**src/rtl/simple_dual_port_ram.sv**
```systemverilog
// simple_dual_port_ram: 1W/1R single-clock RAM, byte enables, 1-2 cycle reads.
// Define SIMPLE_DUAL_PORT_RAM_INIT_CLEAR_EN to zero the array after reset.
module simple_dual_port_ram #(
  parameter int    WIDTH        = 32,
  parameter int    BYTE_WIDTH   = 8,
  parameter int    DEPTH        = 16,
  parameter int    READ_LATENCY = 1,
  parameter string MODE         = "READ_FIRST",
  localparam int   NB           = WIDTH / BYTE_WIDTH,
  localparam int   AW           = $clog2(DEPTH)
) (
  input  logic             clk,
  input  logic             rst,
  input  logic             wr_en,
  input  logic [AW-1:0]    wr_addr,
  input  logic [NB-1:0]    wr_be,
  input  logic [WIDTH-1:0] wr_data,
  input  logic             rd_en,
  input  logic [AW-1:0]    rd_addr,
  output logic [WIDTH-1:0] rd_data,
  output logic             rd_valid,
  output logic             busy
);

  if (BYTE_WIDTH < 1 || WIDTH < BYTE_WIDTH || WIDTH % BYTE_WIDTH != 0) begin : g_bad_width
    $error("simple_dual_port_ram: WIDTH must be a multiple of BYTE_WIDTH");
  end
  if (DEPTH < 2) begin : g_bad_depth
    $error("simple_dual_port_ram: DEPTH must be >= 2");
  end
  if (READ_LATENCY != 1 && READ_LATENCY != 2) begin : g_bad_lat
    $error("simple_dual_port_ram: READ_LATENCY must be 1 or 2");
  end
  if (MODE != "READ_FIRST" && MODE != "WRITE_FIRST") begin : g_bad_mode
    $error("simple_dual_port_ram: MODE must be READ_FIRST or WRITE_FIRST");
  end

  localparam logic [AW:0] DEPTH_W  = (AW+1)'(DEPTH);
  localparam bit          WR_FIRST = (MODE == "WRITE_FIRST");

  logic [WIDTH-1:0] mem [DEPTH];
  logic             wr_hit;
  logic             rd_hit;
  logic             wr_acc;
  logic             rd_acc;
  logic [WIDTH-1:0] rd_old;
  logic [WIDTH-1:0] rd_word;

  assign wr_hit = {1'b0, wr_addr} < DEPTH_W;
  assign rd_hit = {1'b0, rd_addr} < DEPTH_W;
  assign wr_acc = wr_en && !busy && wr_hit;
  assign rd_acc = rd_en && !busy;
  assign rd_old = rd_hit ? mem[rd_addr] : '0;

  // Write-first forwards the enabled lanes of a same-address write.
  always_comb begin
    rd_word = rd_old;
    if (WR_FIRST && wr_acc && wr_addr == rd_addr) begin
      for (int i = 0; i < NB; i++) begin
        if (wr_be[i]) begin
          rd_word[i*BYTE_WIDTH +: BYTE_WIDTH] = wr_data[i*BYTE_WIDTH +: BYTE_WIDTH];
        end
      end
    end
  end

`ifdef SIMPLE_DUAL_PORT_RAM_INIT_CLEAR_EN
  localparam logic [0:0]    S_IDLE  = 1'b0;
  localparam logic [0:0]    S_CLEAR = 1'b1;
  localparam logic [AW-1:0] LAST    = AW'(DEPTH - 1);

  logic [0:0]    state;
  logic [AW-1:0] clr_addr;
  logic          clr_we;

  always_ff @(posedge clk) begin
    if (rst) begin
      state    <= S_CLEAR;
      clr_addr <= '0;
    end else if (state == S_CLEAR) begin
      if (clr_addr == LAST) begin
        state <= S_IDLE;
      end
      clr_addr <= clr_addr + 1'b1;
    end
  end

  assign busy   = (state == S_CLEAR);
  assign clr_we = (state == S_CLEAR) && !rst;
`else
  assign busy = 1'b0;
`endif

  always_ff @(posedge clk) begin
`ifdef SIMPLE_DUAL_PORT_RAM_INIT_CLEAR_EN
    if (clr_we) begin
      mem[clr_addr] <= '0;
    end
`endif
    if (wr_acc) begin
      for (int i = 0; i < NB; i++) begin
        if (wr_be[i]) begin
          mem[wr_addr][i*BYTE_WIDTH +: BYTE_WIDTH] <= wr_data[i*BYTE_WIDTH +: BYTE_WIDTH];
        end
      end
    end
  end

  logic             s1_valid;
  logic [WIDTH-1:0] s1_data;

  always_ff @(posedge clk) begin
    if (rst) begin
      s1_valid <= 1'b0;
      s1_data  <= '0;
    end else begin
      s1_valid <= rd_acc;
      if (rd_acc) begin
        s1_data <= rd_word;
      end
    end
  end

  if (READ_LATENCY == 2) begin : g_lat2
    logic             s2_valid;
    logic [WIDTH-1:0] s2_data;

    always_ff @(posedge clk) begin
      if (rst) begin
        s2_valid <= 1'b0;
        s2_data  <= '0;
      end else begin
        s2_valid <= s1_valid;
        if (s1_valid) begin
          s2_data <= s1_data;
        end
      end
    end

    assign rd_valid = s2_valid;
    assign rd_data  = s2_data;
  end else begin : g_lat1
    assign rd_valid = s1_valid;
    assign rd_data  = s1_data;
  end

endmodule

```
**config.mk**
```make
export PLATFORM = asap7
export DESIGN_NAME = simple_dual_port_ram
export DESIGN_NICKNAME = d
export VERILOG_FILES = /design/src/rtl/simple_dual_port_ram.sv
export SDC_FILE = /design/constraint.sdc
export NUM_CORES = 1
export LEC_CHECK = 0
export ABC_AREA = 1
export BUFFER_PORTS_ARGS = -buffer_cell BUFx2_ASAP7_75t_R
export CORE_MARGIN = 1
export CORE_UTILIZATION = 40
export CORNER = BC
export CTS_BUF_LIST = BUFx4_ASAP7_75t_R BUFx8_ASAP7_75t_R
export DETAILED_ROUTE_END_ITERATION = 7
export PLACE_DENSITY = 0.64
export SYNTH_ARGS = -nofsm -noshare
export SYNTH_HDL_FRONTEND = slang
export SYNTH_SLANG_ARGS = --single-unit
```
**constraint.sdc**
```tcl
# times in ps, capacitances in fF
create_clock -name clk -period 170 [get_ports clk]
set_clock_uncertainty 5 [all_clocks]
set_input_delay 25.5 -clock clk [delete_from_list [all_inputs] [get_ports clk]]
set_output_delay 25.5 -clock clk [all_outputs]
set_load 0.5 [all_outputs]
```
==> run metrics <==
filler cell count 5149; Final ANT Viol Nets 0; largest net degree at the start of global routing 25; DIE WIDTH 33.8 um; Slew headroom 74.7%; Ys Warns 1; commonest non-fill, non-tap cell in the layout DFFHQNx1; register bit count reported by yosys 545; Synthesized Nets 3300; WP data required 140 ps; FFs w/ async S/R, synth 0%; Synth Area per Inst 0.124 um2; GRT M2 Usage 23.3%; first-pass GRT wire length 13500 um; gpl congestion 0.569; final hold vios 0; M4 Resource Use GR 1.81%; Final setup viols 0; CTS tree built; Setup CP Type reg -> out; setup slack, reg-to-reg 49 ps; crit-path max cell delay 45 ps; worst reg-to-reg path cell count 7; initial core utilization 40.3%; TritonRoute pass-1 iters 4; CORE AREA 1000 um2; TNS Setup 0 ps; Via density 6.89; total clock sinks 545; H-tree depth 3; GRT M3 Usage 18.2%; Cells after Synth 3252; crit path capture type output pin; Power, Total 14300 uW; post-layout util 45.6%; outcome completed; WP data arrival 139 ps; crit path max-delay cell type DFFHQNx1; period utilization 99.9%; Synth cell types 28; FF-to-FF End rd_data[12]; Slew Limit Fails 0; FMAX 5.89 GHz; Least-Margin Pin Slew 81.1 ps; clock root buffer master BUFx8; Final HPWL DP 6320 um; crit path cell chain INVx1 -> BUFx3; Power Dens Cells 31300 nW/um2; drt first-iter violations 410; leak pwr 0.279 uW; final hold slack 7.14 ps; total number of vias 27100; grt peak-use layer M2; # port buffers 80; Num CTS Buffers 68; worst r2r src mem[5][12]; dominant synthesized flop cell DFFHQNx1; Bufs on Longest Clock Path 3; sequential fraction of the synthesis area 39.3%; die area 1140 um2; Tmin final 170 ps; share of cells above drive strength 1 23.7%; VDD IR-drop max 10.5 mV; Critical Path Start rd_data[15]; most frequent cells in the layout DFFHQNx1 (545), AO21x1 (476), NOR2x1 (454), INVx1 (435), NAND2x1 (397); detailed-route wire length per cell 2.23 um; DRC 0; Core Rows 117; worst path bufs/invs 2; CP max FO 2; vias in the first global route 24200; WHS Endpoint mem[2][29]; hold path depth 5; Worst-path clk slew 12 ps; MaxCap Viol Count 0; cell family with most CP delay flip-flops; global route overflow 0; Layout area overhead 13.1%; unrepaired setup endpoints after global routing yes; Startpoint Class flip-flop; Antenna diodes 0; final WL 8790 um; die height 33.8 um; fin nets 3650; GRT Total Usage 9.26%; Hold Crit Class in -> reg; Ports 82; Clk Latency, worst-skew pair 70 ps; hold_sp wr_data[29]; Post-Syn Area 404 um2
metal layers:
metal  part of all wire [%]  routed length, um  up-vias
M1                        -                  -    11000
M2                       43               3770    14900
M3                       47               4150     1074
M5                      2.2                196        2
M4                      7.7                674      169
M7                        0                  0        -
M6                        0                  0        0
flip-flops by register name, indices dropped and copies added, names as in the netlist:
signal / count
mem: 512
rd_data: 32
rd_valid: 1
kinds of logic after synthesis:
family          Yosys count  share of synthesized area (%)
compound gates         1101                           28.5
simple gates            943                           21.7
buf+inv                 662                           10.4
flops                   545                           39.3
other cells               1                         0.0108
cell type report:
type | count | area (um2) | area share [%]
multi-input cells | 2044 | 203 | 44.5
clock buffers | 104 | 16.6 | 3.63
repair buffers | 499 | 49.2 | 10.8
well taps | 293 | 8.54 | 1.87
inverters | 443 | 19.6 | 4.30
clock inverters | 10 | 0.700 | 0.153
tie cells | 1 | 0.0437 | 0.00958
flip-flops and latches | 545 | 159 | 34.8
cells in the mapped netlist, types with 55 or more instances:
library cell / n / area share, %
NOR2x1: 454 / 9.8
INVx1: 438 / 4.7
NAND2x2: 60 / 2.2
BUFx3: 65 / 1.4
DFFHQNx1: 545 / 39
BUFx2: 77 / 1.4
OAI21x1: 127 / 3.7
AOI21x1: 294 / 8.5
OA21x2: 128 / 3.2
AO21x1: 476 / 10
BUFx6f: 55 / 2.0
NAND2x1: 397 / 8.6
worst max-delay path by stage:
stage | end | slack, ps | cells past startpoint
after floorplan | mem[15][3] | 11 | 7
after global placement | rd_data[14] | -23 | 9
after detailed placement | rd_data[27] | -21 | 9
after CTS | rd_data[15] | -9 | 2
after global routing | rd_data[15] | -10 | 2
final | rd_data[15] | 0.1 | 2
worst min-delay path, cell delays in order:
cell and delay (ps):
BUFx2 10, BUFx2 12, BUFx2 13, BUFx2 15, OA21x2 17
report_power, final:
group	internal (uW)	leakage (uW)	switching, uW
registers	6360	0.0844	430
logic	1530	0.180	1700
clock network	2490	0.0146	1790
total	10400	0.279	3920
repair_timing:
action | CTS | global route
endpoints found under the hold margin | 204 | 0
setup buffers | 2 | 2
setup endpoints to repair | 22 | 23
resized for setup | 23 | 0
hold buffers | 140 | 0
stage by stage:
stage                     cells  setup slack (ps)  cell area, um2
after detailed placement   3681             -20.7             428
after global placement     3681             -23.2             428
final                      3939            0.0998             457
after floorplan            3252              10.7             404
after CTS                  3937             -9.34             456
after global routing       3939             -10.0             457
Power figures use the tool's default switching activity.
